### config.mk
export PLATFORM = asap7
export DESIGN_NAME = pe_acc
export DESIGN_NICKNAME = d
export VERILOG_FILES = /design/src/rtl/pe_pkg.sv /design/src/rtl/pe_round_sat.sv /design/src/rtl/pe_acc.sv
export SDC_FILE = /design/constraint.sdc
export NUM_CORES = 1
export LEC_CHECK = 0
export ABC_AREA = 1
export BUFFER_PORTS_ARGS = -buffer_cell BUFx2_ASAP7_75t_R
export CORE_AREA = 1 1 28.3 28.5
export CORNER = BC
export CTS_CLUSTER_DIAMETER = 50
export DETAILED_ROUTE_END_ITERATION = 7
export DIE_AREA = 0 0 29.3 29.5
export PLACE_DENSITY_LB_ADDON = 0.15
export SETUP_SLACK_MARGIN = 2.0
export SLEW_MARGIN = 20
export SYNTH_ARGS = -nofsm -noshare
export SYNTH_HDL_FRONTEND = slang
export SYNTH_HIERARCHICAL = 1
export SYNTH_MINIMUM_KEEP_SIZE = 0
export SYNTH_SLANG_ARGS = --single-unit
### constraint.sdc
# times in ps, capacitances in fF
create_clock -name clk -period 1255 [get_ports clk]
set_clock_uncertainty 5 [all_clocks]
set_input_delay 251 -clock clk [delete_from_list [all_inputs] [get_ports clk]]
set_output_delay 251 -clock clk [all_outputs]
set_load 0.5 [all_outputs]
### src/rtl/pe_pkg.sv
// pe_pkg: definitions shared by the pe_acc processing element.
//   - pe_state_e : accumulate / drain state of the PE
//   - PE_*_W     : default operand, accumulator and result widths
package pe_pkg;

    localparam int PE_DATA_W = 8;
    localparam int PE_ACC_W  = 32;
    localparam int PE_OUT_W  = 16;

    typedef enum logic {
        PE_ACCUM = 1'b0,
        PE_DRAIN = 1'b1
    } pe_state_e;

endpackage

### src/rtl/pe_round_sat.sv
// pe_round_sat: combinational round-half-up, right shift and clamp of an
// accumulator value down to the drained result width.
//   acc_val     in  ACC_W  accumulator value (two's complement or unsigned)
//   signed_mode in  1      1 = treat acc_val and result as signed
//   shift_amt   in  SH_W   right shift; rounding adds half an output LSB
//   res         out OUT_W  rounded, shifted, clamped result
//   clamped     out 1      result was limited to the output range
module pe_round_sat #(
    parameter int ACC_W = 32,
    parameter int OUT_W = 16,
    parameter int SH_W  = $clog2(ACC_W)
) (
    input  logic [ACC_W-1:0] acc_val,
    input  logic             signed_mode,
    input  logic [SH_W-1:0]  shift_amt,
    output logic [OUT_W-1:0] res,
    output logic             clamped
);

    // Two guard bits: the rounding add can carry out of ACC_W in both modes,
    // and keeping the sum signed lets one arithmetic shift serve unsigned
    // values too (they are never negative here).
    localparam int XW = ACC_W + 2;

    localparam logic signed [XW-1:0] S_MAX = {{(XW-OUT_W+1){1'b0}}, {(OUT_W-1){1'b1}}};
    localparam logic signed [XW-1:0] S_MIN = {{(XW-OUT_W+1){1'b1}}, {(OUT_W-1){1'b0}}};
    localparam logic signed [XW-1:0] U_MAX = {{(XW-OUT_W){1'b0}}, {OUT_W{1'b1}}};

    logic signed [XW-1:0] ext;
    logic signed [XW-1:0] bias;
    logic signed [XW-1:0] sum;
    logic signed [XW-1:0] shifted;

    always_comb begin
        ext  = {{2{signed_mode & acc_val[ACC_W-1]}}, acc_val};
        bias = '0;
        if (shift_amt != '0) begin
            bias[shift_amt - 1'b1] = 1'b1;
        end
        sum     = ext + bias;
        shifted = sum >>> shift_amt;

        res     = shifted[OUT_W-1:0];
        clamped = 1'b0;
        if (signed_mode) begin
            if (shifted > S_MAX) begin
                res     = S_MAX[OUT_W-1:0];
                clamped = 1'b1;
            end else if (shifted < S_MIN) begin
                res     = S_MIN[OUT_W-1:0];
                clamped = 1'b1;
            end
        end else if (shifted > U_MAX) begin
            res     = U_MAX[OUT_W-1:0];
            clamped = 1'b1;
        end
    end

endmodule

### src/rtl/pe_acc.sv
// pe_acc: systolic-array processing element. Multiplies the west/north
// operand pair, accumulates into a wide accumulator, forwards operands east
// and south, and on drain emits a rounded/clamped result onto a result chain
// that then passes upstream results through while drain stays high.
//   clk, rst            clock; asynchronous active-high reset
//   clear               synchronous tile restart (highest priority)
//   signed_mode         1 = two's-complement operands and result
//   in_valid, a_in, b_in operand pair from neighbours
//   a_out, b_out, fwd_valid registered operands to neighbours
//   drain, shift_amt    drain request (level) and result right shift
//   c_in, c_in_valid    result chain from upstream PE
//   c_out, c_out_valid  result chain to downstream PE
//   sat_flag            sticky: a drained result was clamped
module pe_acc
    import pe_pkg::*;
#(
    parameter int DATA_W = PE_DATA_W,
    parameter int ACC_W  = PE_ACC_W,
    parameter int OUT_W  = PE_OUT_W,
    parameter int SH_W   = $clog2(ACC_W)
) (
    input  logic              clk,
    input  logic              rst,
    input  logic              clear,
    input  logic              signed_mode,
    input  logic              in_valid,
    input  logic [DATA_W-1:0] a_in,
    input  logic [DATA_W-1:0] b_in,
    output logic [DATA_W-1:0] a_out,
    output logic [DATA_W-1:0] b_out,
    output logic              fwd_valid,
    input  logic              drain,
    input  logic [SH_W-1:0]   shift_amt,
    input  logic [OUT_W-1:0]  c_in,
    input  logic              c_in_valid,
    output logic [OUT_W-1:0]  c_out,
    output logic              c_out_valid,
    output logic              sat_flag
);

    pe_state_e          state_q, state_d;
    logic [ACC_W-1:0]   acc_q, acc_d;
    logic [DATA_W-1:0]  a_out_q, a_out_d;
    logic [DATA_W-1:0]  b_out_q, b_out_d;
    logic               fwd_valid_q, fwd_valid_d;
    logic [OUT_W-1:0]   c_out_q, c_out_d;
    logic               c_out_valid_q, c_out_valid_d;
    logic               sat_q, sat_d;

    logic signed [DATA_W:0]     a_x, b_x;
    logic signed [2*DATA_W-1:0] prod;
    logic [ACC_W-1:0]           prod_ext;
    logic [ACC_W-1:0]           acc_next;
    logic [OUT_W-1:0]           rs_res;
    logic                       rs_clamped;

    // One extra operand bit (sign copy or zero) lets a single signed
    // multiplier cover both modes; the low 2*DATA_W bits are exact either way.
    always_comb begin
        a_x      = {signed_mode & a_in[DATA_W-1], a_in};
        b_x      = {signed_mode & b_in[DATA_W-1], b_in};
        prod     = a_x * b_x;
        prod_ext = {{(ACC_W-2*DATA_W){signed_mode & prod[2*DATA_W-1]}}, prod};
        acc_next = acc_q + (in_valid ? prod_ext : '0);
    end

    pe_round_sat #(
        .ACC_W (ACC_W),
        .OUT_W (OUT_W),
        .SH_W  (SH_W)
    ) u_round_sat (
        .acc_val     (acc_next),
        .signed_mode (signed_mode),
        .shift_amt   (shift_amt),
        .res         (rs_res),
        .clamped     (rs_clamped)
    );

    always_comb begin
        state_d       = state_q;
        acc_d         = acc_next;
        a_out_d       = a_in;
        b_out_d       = b_in;
        fwd_valid_d   = in_valid;
        c_out_d       = c_out_q;
        c_out_valid_d = 1'b0;
        sat_d         = sat_q;

        if (clear) begin
            state_d     = PE_ACCUM;
            acc_d       = '0;
            a_out_d     = '0;
            b_out_d     = '0;
            fwd_valid_d = 1'b0;
            c_out_d     = '0;
            sat_d       = 1'b0;
        end else begin
            case (state_q)
                PE_ACCUM: begin
                    // Drained value includes this cycle's product; the next
                    // tile starts from zero.
                    if (drain) begin
                        c_out_d       = rs_res;
                        c_out_valid_d = 1'b1;
                        acc_d         = '0;
                        sat_d         = sat_q | rs_clamped;
                        state_d       = PE_DRAIN;
                    end
                end
                PE_DRAIN: begin
                    // Pass upstream results through while the new tile
                    // keeps accumulating.
                    if (drain) begin
                        c_out_d       = c_in;
                        c_out_valid_d = c_in_valid;
                    end else begin
                        state_d = PE_ACCUM;
                    end
                end
                default: state_d = PE_ACCUM;
            endcase
        end
    end

    always_ff @(posedge clk or posedge rst) begin
        if (rst) begin
            state_q       <= PE_ACCUM;
            acc_q         <= '0;
            a_out_q       <= '0;
            b_out_q       <= '0;
            fwd_valid_q   <= 1'b0;
            c_out_q       <= '0;
            c_out_valid_q <= 1'b0;
            sat_q         <= 1'b0;
        end else begin
            state_q       <= state_d;
            acc_q         <= acc_d;
            a_out_q       <= a_out_d;
            b_out_q       <= b_out_d;
            fwd_valid_q   <= fwd_valid_d;
            c_out_q       <= c_out_d;
            c_out_valid_q <= c_out_valid_d;
            sat_q         <= sat_d;
        end
    end

    assign a_out       = a_out_q;
    assign b_out       = b_out_q;
    assign fwd_valid   = fwd_valid_q;
    assign c_out       = c_out_q;
    assign c_out_valid = c_out_valid_q;
    assign sat_flag    = sat_q;

endmodule

# --- Word level (Yosys, flattened, before mapping) ---
# Cells that the tools add are included.
word_totals:
  reg_bits: 68
op_classes:
  muxes: 30
  magnitude_cmp: 5
  multipliers: 1
  eq_ne: 3
  reduce_logical: 5
  bitwise: 6
  add_sub_neg: 3
  shift: 1
op_table:
  columns: ["op", "n"]
  rows:
  - ["$mux W32", 5]
  - ["$mux W16", 7]
  - ["$add A33 B33 Y34", 1]
  - ["$gt A34 B16 Y1 const B", 1]
  - ["$gt A34 B17 Y1 const B", 1]
  - ["$lt A34 B16 Y1 const B", 1]
  - ["$sshr A34 B5 Y34", 1]
  - ["$add A32 B32 Y32", 1]
  - ["$pmux W16 S2", 1]
  - ["$mul A9 B9 Y16", 1]
  - ["$mux W8", 2]
  - ["$mux W1", 13]
  - ["$lt A5 B7 Y1 const B", 1]
  - ["$ne A3 B3 Y1 const B", 2]
  - ["$demux W1 S5", 1]
  - ["$ge A5 B1 Y1 const B", 1]
  - ["$reduce_bool A5 Y1", 1]
  - ["$sub A5 B1 Y5 const B", 1]
  - ["$and A1 B1 Y1", 4]
  - ["$reduce_and A2 Y1", 2]
  - ["$ne A2 B2 Y1 const B", 1]
  - ["$pmux W1 S2", 1]
  - ["$reduce_bool A2 Y1", 1]
  - ["$logic_and A1 B1 Y1", 1]
  - ["other kinds (2)", 2]

# --- Longest topological paths before layout ---
# Gate-level depths: netlist (run 1).
depth:
  depth_word: 16
  depth_mapped: 59

# --- By module ---
# Netlist (run 1), hierarchy kept.
by_module_without_submodules:
  columns: ["module", "instances", "area_per_inst_um2", "cells_each"]
  rows:
  - ["pe_acc", 1, 111.581, 938]
  - ["pe_round_sat", 1, 109.496, 1089]

# --- Worst setup path before layout (run 1) ---
# OpenSTA, ideal clock, no wires.
synth_timing:
  path_type: "input port to flip-flop"
  startpoint: "input signed_mode"
  endpoint: "register c_out_q[10], in the netlist c_out[10]"
  required_time_ps: 1235.1
  arrival_time_ps: 1262.5
  cell_stages: 53
  setup_slack_ps: -27.4
  path_cell_list: "BUFx6f -> NAND2x2 -> NOR2x1 -> XOR2x2 -> XOR2x2 -> INVx1 -> FAx1 -> INVx1 -> FAx1 -> FAx1 -> XOR2x2 -> AND2x2 -> INVx1 -> NAND2x1 -> NOR2x1 -> AOI21x1 -> OAI21x1 -> INVx1 -> [... 17 more ...] -> OAI21x1 -> NOR2x1 -> NAND2x2 -> AOI21x1 -> OAI21x1 -> AOI21x1 -> OAI21x1 -> NAND2x1 -> NAND3x1 -> NOR2x1 -> AOI21x1 -> NOR2x2 -> AOI21x1 -> NOR2x2 -> BUFx12f -> NAND2x2 -> OR2x2 -> AO32x1"
synth_between:
  word_cells_on_any_way: 19
  cone_classes: "add/sub: 2; mul: 1; order compare: 3; shift: 1; mux: 8; bitwise: 4"
synth_lines:
  columns: ["element", "line_no", "text"]
  rows:
  - ["start, declared", "pe_acc.sv:25", "input logic signed_mode,"]
  - ["$and A1 B1 Y1 (on tied branches)", "pe_acc.sv:60, pe_acc.sv:61", null]
  - ["$mul A9 B9 Y16", "pe_acc.sv:62", "prod = a_x * b_x;"]
  - ["$and A1 B1 Y1", "pe_acc.sv:63", "prod_ext = {{(ACC_W-2*DATA_W){signed_mode & prod[2*DATA_W-1]}}, prod};"]
  - ["$mux W32 (*)", "pe_acc.sv:64", "acc_next = acc_q + (in_valid ? prod_ext : '0);"]
  - ["$add A32 B32 Y32 (*)", "pe_acc.sv:64", null]
  - ["net acc_next[29]", "pe_acc.sv:53", "logic [ACC_W-1:0] acc_next;"]
  - ["$add A33 B33 Y34 (*)", "pe_round_sat.sv:40", "sum = ext + bias;"]
  - ["$sshr A34 B5 Y34 (*)", "pe_round_sat.sv:41", "shifted = sum >>> shift_amt;"]
  - ["$lt A34 B16 Y1", "pe_round_sat.sv:49", "end else if (shifted < S_MIN) begin"]
  - ["$mux W16", "pe_round_sat.sv:49", null]
  - ["$mux W16", "pe_round_sat.sv:46", "if (shifted > S_MAX) begin"]
  - ["$mux W16 (*)", "pe_round_sat.sv:45", "if (signed_mode) begin"]
  - ["net rs_res[10]", "pe_acc.sv:54", "logic [OUT_W-1:0] rs_res;"]
  - ["$mux W16 (*)", "pe_acc.sv:102", "if (drain) begin"]
  - ["$pmux W16 S2 (*)", "pe_acc.sv:98", "case (state_q)"]
  - ["$mux W16 (*)", "pe_acc.sv:89", "if (clear) begin"]
  - ["end signal, assigned", "pe_acc.sv:141", "c_out_q <= c_out_d;"]
  - ["end, declared", "pe_acc.sv:46", "logic [OUT_W-1:0] c_out_q, c_out_d;"]
# The timed path passes the listed nets; every way through them passes the cells marked *. The select of a mux whose other input is x is not followed.
# A chain may end at the register's enable or synchronous reset.

# --- Final worst setup path (run 1) ---
layout_timing:
  startpoint: "input a_in[0]"
  endpoint: "register c_out_q[14], in the netlist c_out[14]"
layout_between:
  word_cells_on_any_way: 17
  cone_classes: "add/sub: 2; mul: 1; order compare: 3; shift: 1; mux: 8; bitwise: 2"
layout_lines:
  columns: ["element", "line_no", "text"]
  rows:
  - ["start, declared", "pe_acc.sv:27", "input logic [DATA_W-1:0] a_in,"]
  - ["$mul A9 B9 Y16 (*)", "pe_acc.sv:62", null]
  - ["$and A1 B1 Y1", "pe_acc.sv:63", null]
  - ["$mux W32 (*)", "pe_acc.sv:64", null]
  - ["$add A32 B32 Y32 (*)", "pe_acc.sv:64", null]
  - ["net acc_next[30]", "pe_acc.sv:53", null]
  - ["$add A33 B33 Y34 (*)", "pe_round_sat.sv:40", null]
  - ["$sshr A34 B5 Y34 (*)", "pe_round_sat.sv:41", null]
  - ["$lt A34 B16 Y1", "pe_round_sat.sv:49", null]
  - ["$mux W16", "pe_round_sat.sv:49", null]
  - ["$mux W16", "pe_round_sat.sv:46", null]
  - ["$mux W16 (*)", "pe_round_sat.sv:45", null]
  - ["net rs_res[14]", "pe_acc.sv:54", null]
  - ["$mux W16 (*)", "pe_acc.sv:102", null]
  - ["$pmux W16 S2 (*)", "pe_acc.sv:98", null]
  - ["$mux W16 (*)", "pe_acc.sv:89", null]
# Marks and branches as above.

==> flow_summary.toml, run 1 <==
[outcome]
run_status = "finished, final reports clean"

[timing]
drv_slew = 0
relSlewSlack = 0.2739
tns_ps = 0
rsz0062_at_grt = "no"
setup_ws_ps = 41.77
period_share = 0.9667
hold-worst-slack_ps = 40.64
tightest_slew_ps = 232.4
finalHoldViolations = 0
setup_viol = 0
fmax_mhz = 824.2
period_needed_ps = 1213

[floorplanning]
core_area_um2 = 743.7
rows = 101
start_util = 0.2973
ios = 79
die-area_um2 = 864.4
dieHeight_um = 29.50
fp.dieW_um = 29.30

[detailed_routing]
drt_first_pass_iters = 4
wl_m2_um = 2309
wire_per_inst_um = 2.210
drcViolationCount = 0
wl_m3_um = 3129
routed_wl_um = 5741
dr_wl_m4_um = 237
ant_nets = 0
num_vias = 17250
via_per_inst = 6.641
first_iter_violations = 213

[global_routing]
overflow = 0
grt_start_max_net_pins = 63
grt_pass1_wl_um = 8918
grt_pass1_vias = 16380
grt_use_total = 0.08111

[critical_path]
start_kind = "input port"
slowest_stage = "FAx1"
worstPathArrival_ps = 1246
end_kind = "flip-flop"
crit_required_ps = 1288
reg2reg_slack_ps = 368
reg2reg_to = "c_out[14]$_DFFE_PP0P_"
reg2reg_from = "acc_q[0]$_DFF_PP0_"
r2r_cells = 51
path_common_cell = "FAx1"
endpoint = "c_out[14]$_DFFE_PP0P_"
critPathMaxFanout = 10
path_class = "input port to flip-flop"
slowest_delay_ps = 36
cp-startpoint = "a_in[0]"

[logic_synthesis]
synth_comb_area_leader = "simple AND/OR/NAND/NOR gates"
ys_seq_area_frac = 0.1166
syn_avg_cell_area_um2 = 0.1091
synthCells = 2027
synth-warning-count = 33
yosys.area_share.simple = 0.3231
synth_xor_area_frac = 0.1009
ys_types = 44
synthAdderAreaFrac = 0.06193
syn_area_um2 = 221.1
ys_seq_elements = 68
synth-compound-area-share = 0.2879

[layout]
seqCellArea_um2 = 25.78
nFillCells = 3849
synthToLayoutAreaGrowth_pct = 15.89
diodes = 0
utilization = 0.3445
nets = 2444
stdcell_count = 2598
drive_above_1_share = 0.3382
multi_input_area_um2 = 172.6

[pwr]
cellLeakagePower_nw = 168.6
p_per_area_mw_per_mm2 = 5894
ir_drop_mv = 1.457

[clock_tree]
ctsRootBufferMaster = "BUFx8"
clk_pin_slew_worst_paths_ps = 14
cts_tree = "done"
hold_buffers = 0
h-tree-depth = 3
cts_buffer_depth = 2
cts_buffers = 9
clock_sinks = 68
clock_latency_ps = 45

[hold_path]
worstHoldPathType = "flip-flop to flip-flop"

[placement]
portBuffers = 78
hpwlAfterDp_um = 4796
dp_slack_ps = -27.68
placedCellCount = 2530
gp_congestion = 0.5928

[job]
max_cap_violations = 0
[power breakdown]
group          internal (mW)  switching (mW)
registers             0.0788          0.0105
logic                  0.597           0.738
clock network         0.0459          0.0394
[synthesized netlist by cell type (all sizes together)]
cell / count / area share
AND4: 4 / 0.0018
AOI22: 4 / 0.0026
OA21: 31 / 0.014
FA: 60 / 0.055
MAJ: 11 / 0.0065
OR3: 4 / 0.0016
NAND3: 37 / 0.027
NAND2: 227 / 0.097
OA211: 4 / 0.0021
AO21: 84 / 0.033
NOR3: 16 / 0.012
OR4: 2 / 0.00092
OAI21: 193 / 0.10
XOR2: 126 / 0.091
NOR2: 218 / 0.091
AO32: 32 / 0.017
AND2: 123 / 0.050
BUF: 88 / 0.035
AO221: 1 / 0.00066
OR2: 46 / 0.018
XNOR2: 13 / 0.0094
AOI21: 217 / 0.11
TIEHI: 1 / 0.00020
DFFASRHQN: 68 / 0.12
AND3: 15 / 0.0059
OR5: 16 / 0.0084
AOI211: 2 / 0.0016
INV: 367 / 0.074
AND5: 17 / 0.0098
[layer usage]
metal | global-route usage | vias to the layer above | share of wire
M6 | 0 | 0 | 0
M2 | 0.1824 | 9831 | 0.40
M3 | 0.1834 | 474 | 0.55
M4 | 0.01245 | 46 | 0.041
M7 | 0 | - | 0
M1 | - | 6903 | -
M5 | 0.01049 | 0 | 0.011
[cell type report]
class / instances / share of cell area
clock buffer: 11 / 0.007967
clock inverter: 5 / 0.001878
inverter: 367 / 0.06471
multi-input combinational: 1503 / 0.6737
sequential: 68 / 0.1006
tap: 253 / 0.02880
tie: 68 / 0.01161
timing repair buffer: 323 / 0.1107
[how the worst min path moves through the flow]
stage / start / cells after the start / to
3_3_place_gp: c_out[10]$_DFFE_PP0P_ / 2 / c_out[10]$_DFFE_PP0P_
3_5_place_dp: c_out[10]$_DFFE_PP0P_ / 2 / c_out[10]$_DFFE_PP0P_
5_1_grt: c_out[2]$_DFFE_PP0P_ / 2 / c_out[2]$_DFFE_PP0P_
4_1_cts: c_out[10]$_DFFE_PP0P_ / 2 / c_out[10]$_DFFE_PP0P_
2_1_floorplan: c_out[0]$_DFFE_PP0P_ / 2 / c_out[0]$_DFFE_PP0P_
6_report: c_out[10]$_DFFE_PP0P_ / 2 / c_out[10]$_DFFE_PP0P_
[worst max-delay path, delay by kind of cell]
family                   cells  cell delay (ps)
AO/OA/AOI/OAI                9              153
XOR/XNOR                     3               84
adder cells (fa/ha/maj)     10              225
buffers and inverters       14              220
AND/OR/NAND/NOR             20              296
[registers in the layout (all words and copies together), names as in the netlist]
name,flops
state_q,1
c_out,16
b_out,8
c_out_valid,1
sat_flag,1
fwd_valid,1
a_out,8
acc_q,32
[per-stage QoR]
stage          power, mW  instance area, um2
2_1_floorplan      1.169               225.0
3_3_place_gp       1.390               247.9
3_5_place_dp       1.394               247.9
4_1_cts            1.482               250.5
5_1_grt            1.578               256.2
6_report           1.510               256.2
[logic make-up after synthesis]
family | after synthesis
adders and majority gates | 71
other | 1
buffers and inverters | 455
DFF | 68
xor gates and xnor gates | 139
and+or+nand+nor | 725
AOI/OAI and AO/OA | 568
[cells in the final DEF (no fill, tap or decap), drive strengths merged]
| cell | instances |
|---|---|
| OA21 | 31 |
| AND2 | 123 |
| BUF | 334 |
| AND5 | 17 |
| AND3 | 15 |
| INV | 372 |
| AO221 | 1 |
| NAND2 | 227 |
| AOI211 | 2 |
| OR4 | 2 |
| AOI21 | 217 |
| MAJ | 11 |
| NOR3 | 16 |
| AO32 | 32 |
| NAND3 | 37 |
| OR3 | 4 |
| OA211 | 4 |
| AND4 | 4 |
| AO21 | 84 |
| XOR2 | 126 |
| OR5 | 16 |
| NOR2 | 218 |
| OAI21 | 193 |
| OR2 | 46 |
| DFFASRHQN | 68 |
| AOI22 | 4 |
| XNOR2 | 13 |
| FA | 60 |
| TIEHI | 68 |
[what timing repair did]
item,in CTS,in global routing
setup endpoints to repair,0,16
setup buffers,0,50
resized for setup,0,29
No activity file was read; power rests on OpenSTA's default activity.
==> run 2, diff against run 1 <==
clock period = 1390 ps   (was 1255 ps; I/O delays follow)
==> run 2 against run 1 <==
  * Sequential power down 9.7%
  * Cell count down 8.7%
  * Clock power down 10%
  * Critical path depth down 5
  * Worst setup slack better by 11 ps
  * Combinational power down 21%
  * Global-route usage down 0.34 points
  * Power down 20%
  * Clock-buffer cell count up 1
  * First-iteration DRC count up 13%
  * Largest power group unchanged
==> flow_summary.toml, run 2 (synthesis gave the netlist of run 1 again) <==
[placement]
postPlaceCellArea_um2 = 230.6
hpwlAfterDp_um = 4615
gp_congestion = 0.5984
portBuffers = 78

[hold_path]
worstHoldPathType = "flip-flop to flip-flop"

[layout]
synthToLayoutAreaGrowth_pct = 5.770
largest_reg_flops = 32
regMostFlops = "acc_q"
stdcell_area_um2 = 233.8
final_cell_mix = "INVx1, AOI21x1, NOR2x1, NAND2x1, OAI21x1"
drive_above_1_share = 0.2521
nFillCells = 3857
nets = 2217
diodes = 0
utilization = 0.3144
final_common_cell = "INVx1"

[floorplanning]
fp.dieW_um = 29.30
dieHeight_um = 29.50
ios = 79
die-area_um2 = 864.4
start_util = 0.2973
core_area_um2 = 743.7
rows = 101

[detailed_routing]
first_iter_violations = 240
wl_m3_um = 2931
dr_wl_m4_um = 223
via_per_inst = 6.932
routed_wl_um = 5492
drt_first_pass_iters = 4
num_vias = 16440
drcViolationCount = 0
ant_nets = 0
wire_per_inst_um = 2.316
wl_m2_um = 2287

[pwr]
pwr-share-comb = 0.870
power.internal_uw = 543.6
ir_drop_mv = 1.247
pwr-share-clk = 0.063
power.net_switching_uw = 669.8
seq_power_share = 0.066
swShare = 0.5520
p_per_area_mw_per_mm2 = 5190
cellLeakagePower_nw = 142.9

[global_routing]
gr-usage-m4 = 0.01312
overflow = 0
m2_usage = 0.1781
grt_pass1_wl_um = 8533
grt_start_max_net_pins = 63
busiest_layer = "M2"
grt_use_total = 0.07770
grt_pass1_vias = 15570
grt_use_m3 = 0.1727

[outcome]
run_status = "finished, final reports clean"

[critical_path]
slowest_delay_ps = 50
path_common_cell = "AOI21x1"
start_kind = "input port"
end_kind = "flip-flop"
crit_required_ps = 1416
slowest_stage = "FAx1"
worstPathArrival_ps = 1362
path_class = "input port to flip-flop"
critPathMaxFanout = 25

[timing]
rsz0062_at_grt = "no"
period_share = 0.9617
finalHoldViolations = 0
relSlewSlack = 0.2874
tightest_slew_ps = 228.0
setup_viol = 0
drv_slew = 0
fmax_mhz = 748.1
period_needed_ps = 1337

[clock_tree]
clock_sinks = 68
hold_buffers = 0
cts_buffers = 9
h-tree-depth = 3
cts_tree = "done"
ctsRootBufferMaster = "BUFx8"
clk_pin_slew_worst_paths_ps = 13
cts_buffer_depth = 2
clock_latency_ps = 45

[job]
max_cap_violations = 0
## run 2: cell types whose count changed in the layout (fill, tap and decap cells not counted), sizes merged
| cell | delta |
|---|---|
| BUF | -226 |
| INV | -1 |
## run 2: layout make-up
cell class	count	area, um2	area share
Multi-Input combinational cell	1503	171.1	0.7318
Tie cell	68	2.974	0.01272
Sequential cell	68	25.78	0.1102
Clock buffer	12	2.216	0.009477
Clock inverter	4	0.3499	0.001496
Timing Repair Buffer	96	7.611	0.03255
Inverter	367	16.40	0.07015
Tap cell	253	7.377	0.03155
## run 2: power groups by stage
| stage | combinational [mW] | clock [mW] | sequential [mW] |
|---|---|---|---|
| finish | 1.06 | 0.0766 | 0.0806 |
| global route | 1.11 | 0.0811 | 0.0816 |
| CTS | 1.06 | 0.0787 | 0.0809 |
| detailed placement | 1.06 | 0 | 0.0821 |
| global placement | 1.06 | 0 | 0.0821 |
| floorplan | 0.966 | 0 | 0.0806 |
## run 2: path summary, 6_finish.rpt
| check | start | endpoint | slack, ps | cells past startpoint |
|---|---|---|---|---|
| worst max-delay path | signed_mode | c_out[8]$_DFFE_PP0P_ | 53 | 51 |
| worst min-delay path | c_out[9]$_DFFE_PP0P_ | c_out[9]$_DFFE_PP0P_ | 41 | 2 |
| worst max register to register | acc_q[0]$_DFF_PP0_ | c_out[8]$_DFFE_PP0P_ | 462 | 51 |
| worst min register to register | c_out[9]$_DFFE_PP0P_ | c_out[9]$_DFFE_PP0P_ | 41 | 2 |
| max in group asynchronous | rst | c_out[6]$_DFFE_PP0P_ | 1039 | 3 |
| min in group asynchronous | rst | a_out[7]$_DFF_PP0_ | 237 | 2 |
## run 2: layer usage
layer,share of wire,vias to the layer above
M3,0.53,456
M2,0.42,9488
M4,0.041,43
M7,0,-
M1,-,6448
M5,0.0091,0
M6,0,0
## run 2: repair_timing
action	4_1_cts	5_1_grt
setup buffers	0	2
endpoints found under the setup margin	0	14
resized for setup	0	2
## run 2: critical path: cells and delay by family
family	cells	cell delay, ps
adder cells (fa/ha/maj)	3	135
XOR/XNOR	5	164
AO/OA/AOI/OAI	15	257
buffers and inverters	7	125
AND/OR/NAND/NOR	21	380
## run 2: stage by stage
stage	setup TNS [ps]	power (mW)	worst slack [ps]	hold WS, ps	std cells
after floorplan	0	1.046	80.55	39.88	2094
after global placement	0	1.142	1.340	40.73	2352
after detailed placement	-86.69	1.144	-10.24	41.11	2352
after CTS	0	1.223	40.38	41.42	2368
after global routing	0	1.271	10.18	42.91	2371
final	0	1.214	53.21	40.86	2371
==> run 3, diff against run 2 <==
PLACE_DENSITY_LB_ADDON = 0.08   (was 0.15)
==> run 3 against run 2 <==
  * Power rose by 1.2%
  * Sequential cell count did not move
  * Final area increased by 0.49%
  * Non-clock buffer count rose by 15
  * Highest routed layer unchanged
  * Critical path type unchanged
==> flow_summary.toml, run 3 (synthesis gave the netlist of run 1 again) <==
[outcome]
run_status = "finished, final reports clean"

[layout]
final_cell_mix = "INVx1, AOI21x1, NAND2x1, NOR2x1, OAI21x1"
stdcell_count = 2387
multi_input_area_um2 = 171.2
drive_above_1_share = 0.2568
regMostFlops = "acc_q"
stdcell_area_um2 = 235.0
seqCellArea_um2 = 25.78
synthToLayoutAreaGrowth_pct = 6.291
diodes = 0
final_common_cell = "INVx1"
largest_reg_flops = 32
nets = 2233
nFillCells = 3870

[pwr]
finalPower_mw = 1.228
p_per_area_mw_per_mm2 = 5227
cellLeakagePower_nw = 143.5
ir_drop_mv = 1.220

[critical_path]
end_kind = "flip-flop"
critPathMaxFanout = 13
slowest_stage = "FAx1"
crit_required_ps = 1415
slowest_delay_ps = 50
start_kind = "input port"
worstPathArrival_ps = 1364
path_class = "input port to flip-flop"

[detailed_routing]
ant_nets = 0
drt_first_pass_iters = 3
wire_per_inst_um = 2.460
first_iter_violations = 242
drcViolationCount = 0
via_per_inst = 6.880
num_vias = 16420
routed_wl_um = 5872

[timing]
tightest_slew_ps = 243.6
hold-worst-slack_ps = 40.82
fmax_mhz = 746.9
relSlewSlack = 0.2389
drv_slew = 0
finalHoldViolations = 0
period_needed_ps = 1339
setup_viol = 0
period_share = 0.9632
setup_ws_ps = 51.14
rsz0062_at_grt = "no"

[clock_tree]
hold_buffers = 0
ctsRootBufferMaster = "BUFx8"
clk_pin_slew_worst_paths_ps = 13
h-tree-depth = 3
cts_buffers = 9
cts_buffer_depth = 2
clock_latency_ps = 46
cts_tree = "done"
clock_sinks = 68

[floorplanning]
die-area_um2 = 864.4
dieHeight_um = 29.50
ios = 79
rows = 101
start_util = 0.2973
core_area_um2 = 743.7
fp.dieW_um = 29.30

[placement]
dp_slack_ps = -15.15
postPlaceCellArea_um2 = 231.1
gp_congestion = 0.5866
hpwlAfterDp_um = 4947
placedCellCount = 2357
portBuffers = 78

[job]
max_cap_violations = 0

[global_routing]
overflow = 0
grt_pass1_vias = 15470
grt_use_total = 0.08303
busiest_layer = "M3"
grt_start_max_net_pins = 55
grt_use_m3 = 0.1906
m2_usage = 0.1840
grt_pass1_wl_um = 8952
gr-usage-m4 = 0.01347

[hold_path]
worstHoldPathType = "flip-flop to flip-flop"
[run 3: per-layer routing]
layer,share of wire,routed length [um],vias to the layer above
M3,0.55,3222,465
M5,0.0095,56,0
M7,0,0,-
M4,0.038,224,41
M2,0.40,2369,9434
M6,0,0,0
M1,-,-,6482
[run 3: worst paths after layout]
path	startpoint	to	slack (ps)	cells past startpoint
min in group asynchronous	rst	acc_q[17]$_DFF_PP0_	253	2
worst min register to register	c_out[6]$_DFFE_PP0P_	c_out[6]$_DFFE_PP0P_	41	2
worst min-delay path	c_out[6]$_DFFE_PP0P_	c_out[6]$_DFFE_PP0P_	41	2
worst max register to register	acc_q[0]$_DFF_PP0_	c_out[11]$_DFFE_PP0P_	453	52
worst max-delay path	signed_mode	c_out[11]$_DFFE_PP0P_	51	53
max in group asynchronous	rst	c_out[6]$_DFFE_PP0P_	1038	3
[run 3: cell type report]
| class | instances | share of cell area |
|---|---|---|
| Timing Repair Buffer | 111 | 0.03698 |
| Tap cell | 253 | 0.03140 |
| Clock inverter | 6 | 0.003226 |
| Sequential cell | 68 | 0.1097 |
| Clock buffer | 10 | 0.007694 |
| Inverter | 367 | 0.06974 |
| Tie cell | 68 | 0.01266 |
| Multi-Input combinational cell | 1504 | 0.7286 |
[run 3: stage by stage]
step	TNS, ps	utilization
after floorplan	0	-
after global routing	0	0.3160
final	0	0.3160
after detailed placement	-164.9	0.3107
after CTS	0	0.3142
after global placement	-46.51	0.3107
[run 3: timing repair]
item / 4_1_cts / 5_1_grt
resized for setup: 0 / 1
setup endpoints to repair: 0 / 14
setup buffers: 0 / 13
[run 3: power breakdown]
group	internal (mW)	leakage [nW]	total (mW)	switching, mW
Clock	0.0370	2.02	0.0732	0.0362
Combinational	0.437	134	1.07	0.638
Sequential	0.0711	7.26	0.0805	0.00938
[run 3: critical path: cells and delay by family]
kind                       cells  cell delay [ps]
and+or+nand+nor               23              400
AOI/OAI and AO/OA             12              188
xor gates and xnor gates       5              161
adders and majority gates      3              141
buffers and inverters         10              165
